===== src/rtl/reg_bank_arbiter_if.sv =====
// Register-bank access bundle: SPI write channel, two status writers, readout port and flags.
// The master side drives requests; the bank (slave) answers with ack/gnt, read data and status.
interface reg_bank_arbiter_if #(
    parameter int NREG = 16,
    parameter int DW   = 8
);
    logic                 spi_wr_valid;
    logic [7:0]           spi_wr_addr;
    logic [DW-1:0]        spi_wr_data;
    logic                 spi_wr_ack;
    logic [1:0]           st_req;
    logic [15:0]          st_addr;
    logic [2*DW-1:0]      st_data;
    logic [1:0]           st_gnt;
    logic [7:0]           rd_addr;
    logic [DW-1:0]        rd_data;
    logic [NREG*DW-1:0]   regs_flat;
    logic                 err_addr;
    logic                 err_ovf;
    logic                 busy;

    modport master (
        output spi_wr_valid, spi_wr_addr, spi_wr_data,
        output st_req, st_addr, st_data, rd_addr,
        input  spi_wr_ack, st_gnt, rd_data, regs_flat, err_addr, err_ovf, busy
    );

    modport slave (
        input  spi_wr_valid, spi_wr_addr, spi_wr_data,
        input  st_req, st_addr, st_data, rd_addr,
        output spi_wr_ack, st_gnt, rd_data, regs_flat, err_addr, err_ovf, busy
    );
endinterface


===== src/rtl/reg_bank_arbiter.sv =====
// Register bank shared by one SPI writer (strict priority, one-entry buffer) and two round-robin status writers.
// SPI write: ack 2 cycles after the pulse, visible 3 cycles after; overflowing SPI pulses are dropped and flagged, status writers wait on level req.
module reg_bank_arbiter #(
    parameter int NREG = 16,
    parameter int DW   = 8
) (
    input  logic             iclk,
    input  logic             rst,
    reg_bank_arbiter_if.slave bus
);
    localparam logic [8:0] NREG_LIM = 9'(NREG);

    typedef struct packed {
        logic [7:0]    addr;
        logic [DW-1:0] data;
    } wr_cmd_t;

    typedef enum logic {
        IDLE  = 1'b0,
        WRITE = 1'b1
    } state_t;

    typedef enum logic [1:0] {
        SRC_SPI = 2'd0,
        SRC_ST0 = 2'd1,
        SRC_ST1 = 2'd2
    } src_t;

    state_t        state, state_nxt;
    src_t          src, src_nxt;
    wr_cmd_t       pend_cmd, wr_cmd;
    logic          spi_pend;
    logic          rr_ptr;
    logic          commit;
    logic          spi_ack;
    logic [1:0]    st_gnt;
    logic          wr_legal;
    logic          err_addr_q, err_ovf_q;
    logic [DW-1:0] rd_data_q, rd_next;
    logic [DW-1:0] bank [NREG];

    always_comb begin
        state_nxt = state;
        src_nxt   = src;
        commit    = 1'b0;
        spi_ack   = 1'b0;
        st_gnt    = 2'b00;
        wr_cmd    = pend_cmd;
        case (state)
            IDLE: begin
                if (spi_pend) begin
                    state_nxt = WRITE;
                    src_nxt   = SRC_SPI;
                // A fresh SPI pulse holds off status writers so SPI keeps strict priority.
                end else if (!bus.spi_wr_valid && (|bus.st_req)) begin
                    state_nxt = WRITE;
                    if (bus.st_req == 2'b11) begin
                        src_nxt = rr_ptr ? SRC_ST1 : SRC_ST0;
                    end else begin
                        src_nxt = bus.st_req[1] ? SRC_ST1 : SRC_ST0;
                    end
                end
            end
            WRITE: begin
                state_nxt = IDLE;
                case (src)
                    SRC_SPI: begin
                        commit  = 1'b1;
                        spi_ack = 1'b1;
                    end
                    SRC_ST0: begin
                        if (bus.st_req[0]) begin
                            commit      = 1'b1;
                            st_gnt      = 2'b01;
                            wr_cmd.addr = bus.st_addr[7:0];
                            wr_cmd.data = bus.st_data[DW-1:0];
                        end
                    end
                    SRC_ST1: begin
                        if (bus.st_req[1]) begin
                            commit      = 1'b1;
                            st_gnt      = 2'b10;
                            wr_cmd.addr = bus.st_addr[15:8];
                            wr_cmd.data = bus.st_data[2*DW-1:DW];
                        end
                    end
                    default: ;
                endcase
            end
            default: state_nxt = IDLE;
        endcase
    end

    assign wr_legal = (wr_cmd.addr != 8'd0) && ({1'b0, wr_cmd.addr} < NREG_LIM);

    always_comb begin
        rd_next = '0;
        for (int i = 0; i < NREG; i++) begin
            if (bus.rd_addr == 8'(i)) begin
                rd_next = bank[i];
            end
        end
    end

    always_ff @(posedge iclk) begin
        if (rst) begin
            state      <= IDLE;
            src        <= SRC_SPI;
            spi_pend   <= 1'b0;
            pend_cmd   <= '0;
            rr_ptr     <= 1'b0;
            err_addr_q <= 1'b0;
            err_ovf_q  <= 1'b0;
            rd_data_q  <= '0;
            for (int i = 0; i < NREG; i++) begin
                bank[i] <= '0;
            end
        end else begin
            state     <= state_nxt;
            src       <= src_nxt;
            rd_data_q <= rd_next;

            // The buffer frees in its commit cycle, so a pulse landing then is kept.
            if (bus.spi_wr_valid) begin
                if (!spi_pend || spi_ack) begin
                    pend_cmd.addr <= bus.spi_wr_addr;
                    pend_cmd.data <= bus.spi_wr_data;
                    spi_pend      <= 1'b1;
                end else begin
                    err_ovf_q <= 1'b1;
                end
            end else if (spi_ack) begin
                spi_pend <= 1'b0;
            end

            if (|st_gnt) begin
                rr_ptr <= st_gnt[0];
            end

            if (commit && !wr_legal) begin
                err_addr_q <= 1'b1;
            end
            for (int i = 0; i < NREG; i++) begin
                if (commit && wr_legal && (wr_cmd.addr == 8'(i))) begin
                    bank[i] <= wr_cmd.data;
                end
            end
        end
    end

    for (genvar g = 0; g < NREG; g++) begin : g_flat
        assign bus.regs_flat[g*DW +: DW] = bank[g];
    end

    assign bus.spi_wr_ack = spi_ack;
    assign bus.st_gnt     = st_gnt;
    assign bus.rd_data    = rd_data_q;
    assign bus.err_addr   = err_addr_q;
    assign bus.err_ovf    = err_ovf_q;
    assign bus.busy       = (state == WRITE) || spi_pend;
endmodule


===== src/flat_wrapper.sv =====
// flat-port wrapper written by rule: the top's interface ports become plain ports
module reg_bank_arbiter_flat 
#(
    parameter int NREG = 16,
    parameter int DW   = 8
)
  (iclk, rst, bus_spi_wr_valid, bus_spi_wr_addr, bus_spi_wr_data, bus_st_req, bus_st_addr, bus_st_data, bus_rd_addr, bus_spi_wr_ack, bus_st_gnt, bus_rd_data, bus_regs_flat, bus_err_addr, bus_err_ovf, bus_busy);
  reg_bank_arbiter_if #(.NREG(NREG), .DW(DW)) bus_i ();
  input  logic iclk;
  input  logic rst;
  input wire logic [$bits(bus_i.spi_wr_valid)-1:0] bus_spi_wr_valid;
  input wire logic [$bits(bus_i.spi_wr_addr)-1:0] bus_spi_wr_addr;
  input wire logic [$bits(bus_i.spi_wr_data)-1:0] bus_spi_wr_data;
  input wire logic [$bits(bus_i.st_req)-1:0] bus_st_req;
  input wire logic [$bits(bus_i.st_addr)-1:0] bus_st_addr;
  input wire logic [$bits(bus_i.st_data)-1:0] bus_st_data;
  input wire logic [$bits(bus_i.rd_addr)-1:0] bus_rd_addr;
  output wire logic [$bits(bus_i.spi_wr_ack)-1:0] bus_spi_wr_ack;
  output wire logic [$bits(bus_i.st_gnt)-1:0] bus_st_gnt;
  output wire logic [$bits(bus_i.rd_data)-1:0] bus_rd_data;
  output wire logic [$bits(bus_i.regs_flat)-1:0] bus_regs_flat;
  output wire logic [$bits(bus_i.err_addr)-1:0] bus_err_addr;
  output wire logic [$bits(bus_i.err_ovf)-1:0] bus_err_ovf;
  output wire logic [$bits(bus_i.busy)-1:0] bus_busy;
  assign bus_i.spi_wr_valid = bus_spi_wr_valid;
  assign bus_i.spi_wr_addr = bus_spi_wr_addr;
  assign bus_i.spi_wr_data = bus_spi_wr_data;
  assign bus_i.st_req = bus_st_req;
  assign bus_i.st_addr = bus_st_addr;
  assign bus_i.st_data = bus_st_data;
  assign bus_i.rd_addr = bus_rd_addr;
  assign bus_spi_wr_ack = bus_i.spi_wr_ack;
  assign bus_st_gnt = bus_i.st_gnt;
  assign bus_rd_data = bus_i.rd_data;
  assign bus_regs_flat = bus_i.regs_flat;
  assign bus_err_addr = bus_i.err_addr;
  assign bus_err_ovf = bus_i.err_ovf;
  assign bus_busy = bus_i.busy;
  reg_bank_arbiter #(.NREG(NREG), .DW(DW)) u_core (.iclk(iclk), .rst(rst), .bus(bus_i));
endmodule

===== config.mk =====
export PLATFORM = asap7
export DESIGN_NAME = reg_bank_arbiter_flat
export DESIGN_NICKNAME = d
export VERILOG_FILES = /design/src/rtl/reg_bank_arbiter_if.sv /design/src/rtl/reg_bank_arbiter.sv /design/src/flat_wrapper.sv
export SDC_FILE = /design/constraint.sdc
export NUM_CORES = 1
export LEC_CHECK = 0
export ABC_AREA = 1
export BUFFER_PORTS_ARGS = -buffer_cell BUFx2_ASAP7_75t_R
export CAP_MARGIN = 5
export CORE_AREA = 1 1 16.5 16.7
export CORNER = WC
export CTS_CLUSTER_SIZE = 12
export DETAILED_ROUTE_END_ITERATION = 12
export DIE_AREA = 0 0 17.5 17.7
export PLACE_DENSITY = 0.89
export SLEW_MARGIN = 20
export SYNTH_ARGS = -nofsm -noshare
export SYNTH_HDL_FRONTEND = slang
export SYNTH_SLANG_ARGS = --single-unit

===== constraint.sdc =====
# times in ps, capacitances in fF
create_clock -name iclk -period 730 [get_ports iclk]
set_input_delay 146 -clock iclk [delete_from_list [all_inputs] [get_ports iclk]]
set_output_delay 146 -clock iclk [all_outputs]
set_load 3 [all_outputs]

; Word-level counts from Yosys, hierarchy flattened
; Memory sizes are Yosys's and may differ from the RTL's.
; Cells that the tools add are included.
[word_totals]
memories = 1
latchBits = 0
out_inout_bits = 142
input_bits = 61
romBits = 0
ram_bits = 128
word_cells = 207
regBits = 31
[classes]
n_reduce_logical = 37
order_cmp = 1
n_addsub = 0
n_div = 0
n_shift = 0
n_mul = 0
n_mux = 107
bitwise_logic = 18
n_eq_ne = 34
[memory_table]
columns = name, words, width, rd, rd_clocked_by_memory_dff, wr, line_no
row1 = u_core.bank, 16, 8, 16, 0, 16, reg_bank_arbiter.sv:40  ; logic [DW-1:0] bank [NREG];
[ops]
columns = cell, count
row1 = two-way mux 8 bit, 32
row2 = "== test 8 x 4 -> 1 bit, second input constant", 16
row3 = "== test 8 x 3 -> 1 bit, second input constant", 8
row4 = two-way mux 1 bit, 61
row5 = two-way mux 16 bit, 3
row6 = "== test 8 x 2 -> 1 bit, second input constant", 4
row7 = one-hot mux 16 bit (2 select lines), 1
row8 = logical AND 1 bit, 20
row9 = "== test 8 x 1 -> 1 bit, second input constant", 2
row10 = logical NOT 8 bit, 2
row11 = OR 1 bit, 16
row12 = two-way mux 2 bit, 7
row13 = "< comparator 8 x 5 -> 1 bit, second input constant", 1
row14 = AND reduction 2 bit, 4
row15 = nonzero test 8 bit, 1
row16 = "== test 2 bit, second input constant", 2
row17 = one-hot mux 2 bit (2 select lines), 1
row18 = nonzero test 2 bit, 2
row19 = OR reduction 2 bit, 2
row20 = logical NOT 1 bit, 3
row21 = one-hot mux 1 bit (3 select lines), 1
row22 = "== test 2 x 1 -> 1 bit, second input constant", 1
row23 = logical NOT 2 bit, 1
row24 = logical OR 1 bit, 2
row25 = other kinds (3), 4

; Longest topological paths before layout
; Gate-level depths: netlist of run 1.
[depth]
word_depth = 17
ltp_mapped = 15
depth_no_buf = 14

; Least setup slack after synthesis of run 1
; Ideal clock, no wire load.
[synth_path]
kind = input port to flip-flop
startpoint = in bus_st_req[0]
endpoint = mem u_core.bank[7][7] (netlist: u_core.bank[0][63])
path_slack_ps = 132.6
t_arrival_ps = 567.4
t_required_ps = 700.1
setup_time_ps = 29.9
path_buffers = 3
stages = 12
path_cell_list = NAND2x2 > NOR2x2 > INVx3 > NAND2x2 > BUFx6f > NOR2x1 > INVx1 > AND4x1 > BUFx2 > BUFx3 > NAND3x1 > OAI21x1
[synth_lines]
columns = element, line_no
row1 = start: declaration, flat_wrapper.sv:14  ; input wire logic [$bits(bus_i.st_req)-1:0] bus_st_req;
row2 = end: declaration, reg_bank_arbiter.sv:40

==> results, run 1 <==
- The run finished with clean final reports.
- The signal on the critical path passes through NOR2x1, INVx1, NOR2x2, BUFx2, AOI22x1, OAI21x1, INVx2, NOR2x2, OAI21x1, NOR2x2, BUFx2, NAND3x1, OAI21x1.
- The cell type of the slowest stage on the worst timing path is BUFx2.
- The number of setup violations in the final report is 0.
- For the pin with the worst max-slew slack, the measured transition is 218 ps.
- The number of max-cap violations is 0.
- The non-filler instance count after layout is between 1k and 1.5k.
- The worst setup path is launched from a flip-flop.
- The number of hold buffers added after CTS was 0.
- The post-placement cell count is ~1.3k.
- For this design the top-level I/O count stands at between 200 and 250.
- The prevailing post-synth register cell is DFFHQNx1.
- The area growth from synthesis to final layout is 16.3%.
- After detailed routing, the number of vias per cell comes to between 7 and 8.
- The mean routed wirelength per cell is 2.37 um.
- The weighted congestion at the end of routability-driven global placement is 0.583.
- Input and output buffers added on the ports amount to 194.
- Summing the areas of all compound-gate instances in the mapped netlist gives roughly 23% of the synthesized area.
- Across every metal layer, demand over resource in global routing totals a little under an eighth.
- The count of vias placed by the detailed router is 9512.
- The clock insertion delay at the later pin of the skew report is 129 ps.
- After Yosys synthesis, XOR and XNOR cells account for 0% of the synthesized area.
- The number of flip-flops and latches in the synthesized netlist is ~150.
- The remaining design rule violation count is 0.
- The via count of the first global-routing pass is approximately 8.8k.
- The number of clock sinks is around 150.
- In the detailed route, the total length drawn on M3 is 1.51 mm.
- The number of unique standard cell types used by synthesis is 31.
- The worst-case clock buffer depth is 2.
- Together, buffers and inverters on the worst path number 4.
- The leakage power total is just under 2000 nW.
- The fraction of the cycle the final worst path needs is 91.3%.
- Summing all placed instances gives a cell area of about 140 um^2.
- The finished cells cover around 150 um^2.
- The library cells used most frequently in the layout, excluding fill and tap cells, are BUFx2 (214), INVx1 (168), DFFHQNx1 (151).
- Entering global routing, the biggest net connects 35 pins.
- The maximum resistive drop on vdd is approximately 1500 uV.
- The instance count of the mapped netlist is 993.
- Of the cells placed in the final design, the portion with a size suffix greater than 1 is 28.8%.
- The class of the most critical hold timing path is input pin to flip-flop.
- In this run the post-CTS setup repair buffer count came out at 0.
- After synthesis, the share of flip-flops with an asynchronous set or reset is 0%.
- After Yosys synthesis, and, or, nand and nor cells account for around a third of the synthesized area.
- After clock tree synthesis, the clock-pin slew on the worst setup and hold paths is around 25 ps.
- The root buffer cell chosen for the clock tree is BUFx4.
- The required time reported for the critical path endpoint is about 830 ps.
- CTS built an H-tree with a depth of 4.
- On the worst path, the slowest cell contributes a delay of 114 ps.
- The total area inside the core boundary comes to approximately 240 um^2.
- The sequential share of the synthesized area is between 30% and 40%.
- The Yosys warning count is 1.
- Detailed routing placed a total of 392 um of wire on M4.
- For this block, the routed nets add up to 3.08 mm of wire.
- The final design utilization is 63.0%.
- Setup repair after global routing left no endpoint under its margin.
- The netlist area before placement is between 100 and 150 um^2.
- In this run the core area contains 57 standard-cell rows.
- The power per cell area is 3160 mW/mm^2.
- The sort of element at the end of the critical path is a flip-flop.
- For this block, the initial DRC count from the detailed router was about 170.
- The adder-cell share of the synthesized area is 0%.
- The half-perimeter wire length of the detailed placement result is 2.40 mm.
- The number of max-slew violations in the final report is 0.
- In this run, CTS created clock tree buffers numbering 17.
- The post-cts sizing count is 0.
- The remaining max-slew budget at the tightest pin is 31.9%.
- In this run the worst path has a maximum fanout of 16.
- The routed length on M2 is ~1.1 mm.
- The die covers roughly 310 um^2.
- The number of nets in the layout is between 1k and 1.5k.
- The final count of hold timing violations came to 0.
- The critical path data arrival time is roughly 770 ps.
- After synthesis, the largest family of logic cells by area is simple AND/OR/NAND/NOR gates.
- The global-route wire length before repair is between 4 and 5 mm.
- The total iterations of the first detailed-routing run is 6.
- TritonCTS built the clock tree.
- From bottom edge to top edge, the die measures approximately 18 um.
- The summed negative setup slack over all endpoints is 0 ps.
- The remaining antenna violation count after routing is 0.
- Averaged over all synthesized cells, the footprint is approximately 0.13 um^2.
- Clock skew on the completed layout was measured at roughly 9.8 ps.
- The initial utilization of the core area, before any placement, comes to 54.2%.
- The fill cell total of the finished layout is 1124.
- Derived from the worst setup path, the maximum achievable clock frequency is around 1.5 GHz.
- The critical path class is flip-flop to flip-flop.
- The die width is ~18 um.
- The most frequent standard cell in the layout excluding fill and tap cells is BUFx2.
- The cell family contributing the most delay on the critical path is buffers and inverters.
- After layout, the design draws a total of between 0.4 and 0.5 mW.
- The antenna cell count is 0.
- Global routing finished with a remaining overflow of 0.
- For the finished layout, the period the worst path requires is around 670 ps.
[synthesized netlist by cell type, types with 14 or more instances]
cell type	n	area, um^2
OA21x2	26	2.65
DFFHQNx1	151	44.0
NOR3x1	19	3.05
OAI21x1	99	11.5
NAND3x1	121	19.4
AOI22x1	20	2.92
NOR2x1	42	3.67
BUFx2	58	4.23
AND2x2	14	1.22
INVx1	169	7.39
OAI22x1	17	2.48
NAND2x1	112	9.80
OA211x2	24	2.80
AOI21x1	38	4.43
[logic make-up (layout without fill, tap and decap cells)]
group	Yosys count	count (layout)
other	1	8
buffers and inverters	245	427
and+or+nand+nor	347	347
DFF	151	151
AOI/OAI and AO/OA	249	249
[layer usage]
metal	vias up	track usage, %	part of all wire (%)
M3	710	23.8	49
M7	-	0	0
M5	0	3.19	3.5
M6	0	0	0
M2	5085	26.3	35
M4	131	5.03	13
M1	3586	-	-
[cell type report]
| class | count | area (um^2) | share of cell area [%] |
|---|---|---|---|
| clock buffers | 23 | 5.29 | 3.53 |
| clock inverters | 9 | 1.44 | 0.964 |
| inverters | 176 | 7.84 | 5.24 |
| multi-input cells | 596 | 71.4 | 47.7 |
| flip-flops and latches | 151 | 44.0 | 29.4 |
| well taps | 114 | 3.32 | 2.22 |
| tie cells | 8 | 0.350 | 0.234 |
| repair buffers | 219 | 16.1 | 10.7 |
[sequential cells by signal, indices dropped and copies added, names as in the netlist, 2 cells and up]
register            cells
u_core.src              2
u_core.bank           120
u_core.bus.rd_data      8
u_core.pend_cmd        16
[metrics by stage]
stage / setup slack, ps / hold slack, ps
2_1_floorplan: 133 / 74.3
3_3_place_gp: 47.3 / 76.2
3_5_place_dp: 33.0 / 77.0
4_1_cts: 67.2 / 60.5
5_1_grt: 35.5 / 55.2
6_report: 63.4 / 61.6
[final timing paths]
| path | start | end | slack [ps] | cells past startpoint |
|---|---|---|---|---|
| setup reg to reg | u_core.src[1] | u_core.bank[0][86] | 63 | 13 |
| setup / recovery | u_core.src[1] | u_core.bank[0][86] | 63 | 13 |
| hold / removal | bus_spi_wr_valid | u_core.spi_pend | 62 | 2 |
| hold reg to reg | u_core.bank[0][114] | u_core.bank[0][114] | 77 | 1 |
[power by group]
part / switching (mW) / total [mW] / leakage, nW / internal (mW)
registers: 0.00204 / 0.200 / 386 / 0.197
clock network: 0.0852 / 0.214 / 131 / 0.129
logic: 0.0421 / 0.0602 / 1410 / 0.0167
total: 0.129 / 0.474 / 1920 / 0.343
(Power assumes the default switching activity.)
==> run 2, diff against run 1 <==
- PLACE_DENSITY: 0.89 -> 0.76
- clock period: 730 -> 714 ps (I/O delays scaled with it)
==> run 2 against run 1 <==
- fmax fell by 1.1%
- design area about the same
- cell count is 0.15% lower
- worst setup slack worse by 24 ps
- first-iteration DRC count rose by 25%
- total power is 1.7% higher
==> results, run 2 (same netlist as run 1, synthesis figures left out) <==
- The die width was 17.5 um (unchanged).
- The worst clock skew came to 8.78 ps (-1.01 ps).
- The initial DRC count is 211 (+25%).
- The maximum resistive drop on vdd is 1580 uV (+8.3%).
- The number of buffer and inverter stages on the critical path was 3 (-1).
- The kind of cell adding the most delay to the critical path is simple AND/OR/NAND/NOR gates.
- In this run the most critical hold path is launched from bus_spi_wr_valid.
- The critical path class is flip-flop to flip-flop.
- The cell area reported after detailed placement is 143 um^2 (about the same).
- The number of max-cap violations is 0 (unchanged).
- The number of port buffers is 194 (unchanged).
- The post-CTS setup repair buffer count is 0 (unchanged).
- The antenna cell count is 0 (unchanged).
- The summed negative setup slack over all endpoints came to 0 ps (unchanged).
- The post-placement cell count is 1262 (-0.16%).
- On the critical path, the stage with the largest delay is an instance of BUFx2.
- M2 is the most crowded layer.
- The core area was 238 um^2 (unchanged).
- The remaining max-slew budget at the tightest pin is 32.5% (+0.60 points).
- The clock-pin slew reported for the worst setup and hold paths after clock tree synthesis came to 27 ps (+2 ps).
- The flip-flop count of the largest register after layout is 120 (unchanged).
- The power per cell area is 3220 mW/mm^2 (+1.6%).
- The highest attainable clock frequency is 1.48 GHz (-1.1%).
- The sequential cell area was 44.0 um^2 (unchanged).
- The worst hold slack is 61.8 ps (+0.259 ps).
- The half-perimeter wire length of the detailed placement result is 2.36 mm (-1.8%).
- The number of max-slew violations in the final report was 0 (unchanged).
- The count of cell instances traversed by the critical path was 13 (unchanged).
- The die span in y came to 17.7 um (unchanged).
- The remaining design rule violation count is 0 (unchanged).
- The number of nets in the layout is 1228 (-0.16%).
- The total non-filler cell area in the finished layout is 150 um^2 (about the same).
- The post-cts sizing count is 0 (unchanged).
- The fraction of M3 tracks used by global routing is 22.3% (-1.4 points).
- The total congestion overflow is 0 (unchanged).
- The number of core rows was 57 (unchanged).
- The transition time at the pin with the least slew margin is 216 ps (-1.93 ps).
- The critical path data arrival time came to 788 ps (+20 ps).
- The clock tree root buffer cell is BUFx4.
- For hold timing, the worst endpoint is u_core.spi_pend.
- The fraction of the cycle the final worst path needs is 94.4% (+3.1 points).
- The required time reported for the critical path endpoint is 828 ps (-4 ps).
- The non-filler instance count after layout is 1294 (-0.15%).
- The global-route M4 utilization is 4.55% (-0.48 points).
- The worst hold path belongs to the class input pin to flip-flop.
- The mean routed wirelength per cell was 2.27 um (-4.2%).
- The initial cell density of the core came to 54.2% (unchanged).
- The global-route usage over all layers is 11.5% (-0.37 points).
- In the layout the commonest cells are BUFx2 (211), INVx1 (168), DFFHQNx1 (151).
- The total iterations of the first detailed-routing run came to 4 (-2).
- The worst-case clock buffer depth was 2 (unchanged).
- The top register by number of flip-flops is u_core.bank.
- The highest fanout seen on the critical path is 16 (unchanged).
- The count of H-tree levels built during CTS is 4 (unchanged).
- The number of setup violations in the final report came to 0 (unchanged).
- The number of cell instances on the worst register-to-register path was 13 (unchanged).
- The sort of element at the end of the critical path is a flip-flop.
- The post-detailed-route via-to-cell ratio is 7.14 (-2.8%).
- The count of vias placed by the detailed router was 9235 (-2.9%).
- The leakage power total is 1920 nW (about the same).
- The via count of the first global-routing pass was 8562 (-2.4%).
- The sum of routed wire length over all layers is 2.94 mm (-4.4%).
- The area of the multi-input gates was 71.4 um^2 (unchanged).
- The global routing M2 resource utilization is 26.9% (+0.64 points).
- The area enclosed by the die boundary is 310 um^2 (unchanged).
- The startpoint type of the worst setup path is a flip-flop.
- The number of top-level pins is 203 (unchanged).
- TritonCTS built the clock tree.
- The worst reg2reg path endpoint is u_core.bank[0][85].
- Setup repair after global routing left no endpoint under its margin.
- The CTS buffer count is 17 (unchanged).
- The flow ran to the end, and the final reports show no timing, DRC or antenna violations.
- The depth of the worst hold-timing path is 2 (unchanged).
- The shortest clock period the worst path allows after layout came to 674 ps (+7.68 ps).
- The area growth from synthesis to final layout was 16.3% (about the same).
- The weighted congestion at the end of routability-driven global placement is 0.573 (-1.6%).
- The clock insertion delay at the later pin of the skew report was 126 ps (-2 ps).
- In this run the critical register-to-register path is launched from u_core.src[0].
- The number of clock sinks was 151 (unchanged).
- The global-route wire length before repair is 4.53 mm (-2.8%).
- The total power is 0.482 mW (+1.7%).
- The pin count of the biggest net entering global routing is 35 (unchanged).
- The signal on the critical path passes through INVx2, NAND2x2, NOR2x2, INVx3, NAND2x2, NOR2x1, NOR2x2, NAND2x2, OAI21x1, NOR2x2, BUFx2, NAND3x1, OAI21x1.
- The fraction of layout instances using a drive strength above 1 came to 28.6% (-0.12 points).
- Leaving out fill and tap cells, the most frequent cell in the layout is BUFx2.
- The remaining antenna violation count after routing was 0 (unchanged).
- The final count of hold timing violations was 0 (unchanged).
- The fill cell total of the finished layout is 1266 (+13%).
- The number of buffers inserted by hold repair at cts came to 0 (unchanged).
- The longest individual stage delay on the worst path is 104 ps (-10 ps).
- The setup slack of the worst register-to-register path is 40 ps (-24 ps).
[run 2: cell count changes in the layout (fill, tap and decap cells not counted)]
cell / before / now
CKINVDCx5p33: 0 / 3
INVx5: 3 / 2
BUFx3: 3 / 5
BUFx6f: 0 / 1
BUFx10: 19 / 16
BUFx24: 3 / 4
CKINVDCx6p67: 1 / 0
CKINVDCx8: 1 / 0
BUFx5: 2 / 1
BUFx2: 214 / 211
INVx3: 2 / 3
[run 2: worst max-delay path by stage]
stage	start	endpoint	slack (ps)
after detailed placement	bus_st_req[0]	u_core.bank[0][81]	8
after CTS	u_core.src[0]	u_core.bank[0][81]	46
after global placement	bus_st_req[0]	u_core.bank[0][126]	22
after floorplan	bus_st_req[0]	u_core.bank[0][63]	120
after global routing	u_core.state	u_core.bank[0][81]	14
final	u_core.src[0]	u_core.bank[0][85]	40
[run 2: final cells by class]
type,count,area share [%]
multi-input combinational,596,47.7
sequential,151,29.4
timing repair buffer,217,10.7
inverter,176,5.23
clock buffer,22,3.46
tap,114,2.22
clock inverter,10,1.14
tie,8,0.233
[run 2: per-stage QoR]
| step | utilization (%) | setup WS (ps) |
|---|---|---|
| 2_1_floorplan | - | 120 |
| 3_3_place_gp | 60.2 | 21.7 |
| 3_5_place_dp | 60.2 | 8.44 |
| 4_1_cts | 63.1 | 46.1 |
| 5_1_grt | 63.1 | 13.7 |
| 6_report | 63.1 | 39.7 |
[run 2: metal layers]
layer  routed length [um]  share of wire [%]
M3                   1390                 47
M4                    360                 12
M5                     82                2.8
M2                   1110                 38
M7                      0                  0
M6                      1              0.034
[run 2: where the power goes]
group / internal, mW / total [mW] / switching (mW)
clock network: 0.130 / 0.217 / 0.0871
registers: 0.202 / 0.204 / 0.00204
logic: 0.0167 / 0.0606 / 0.0425
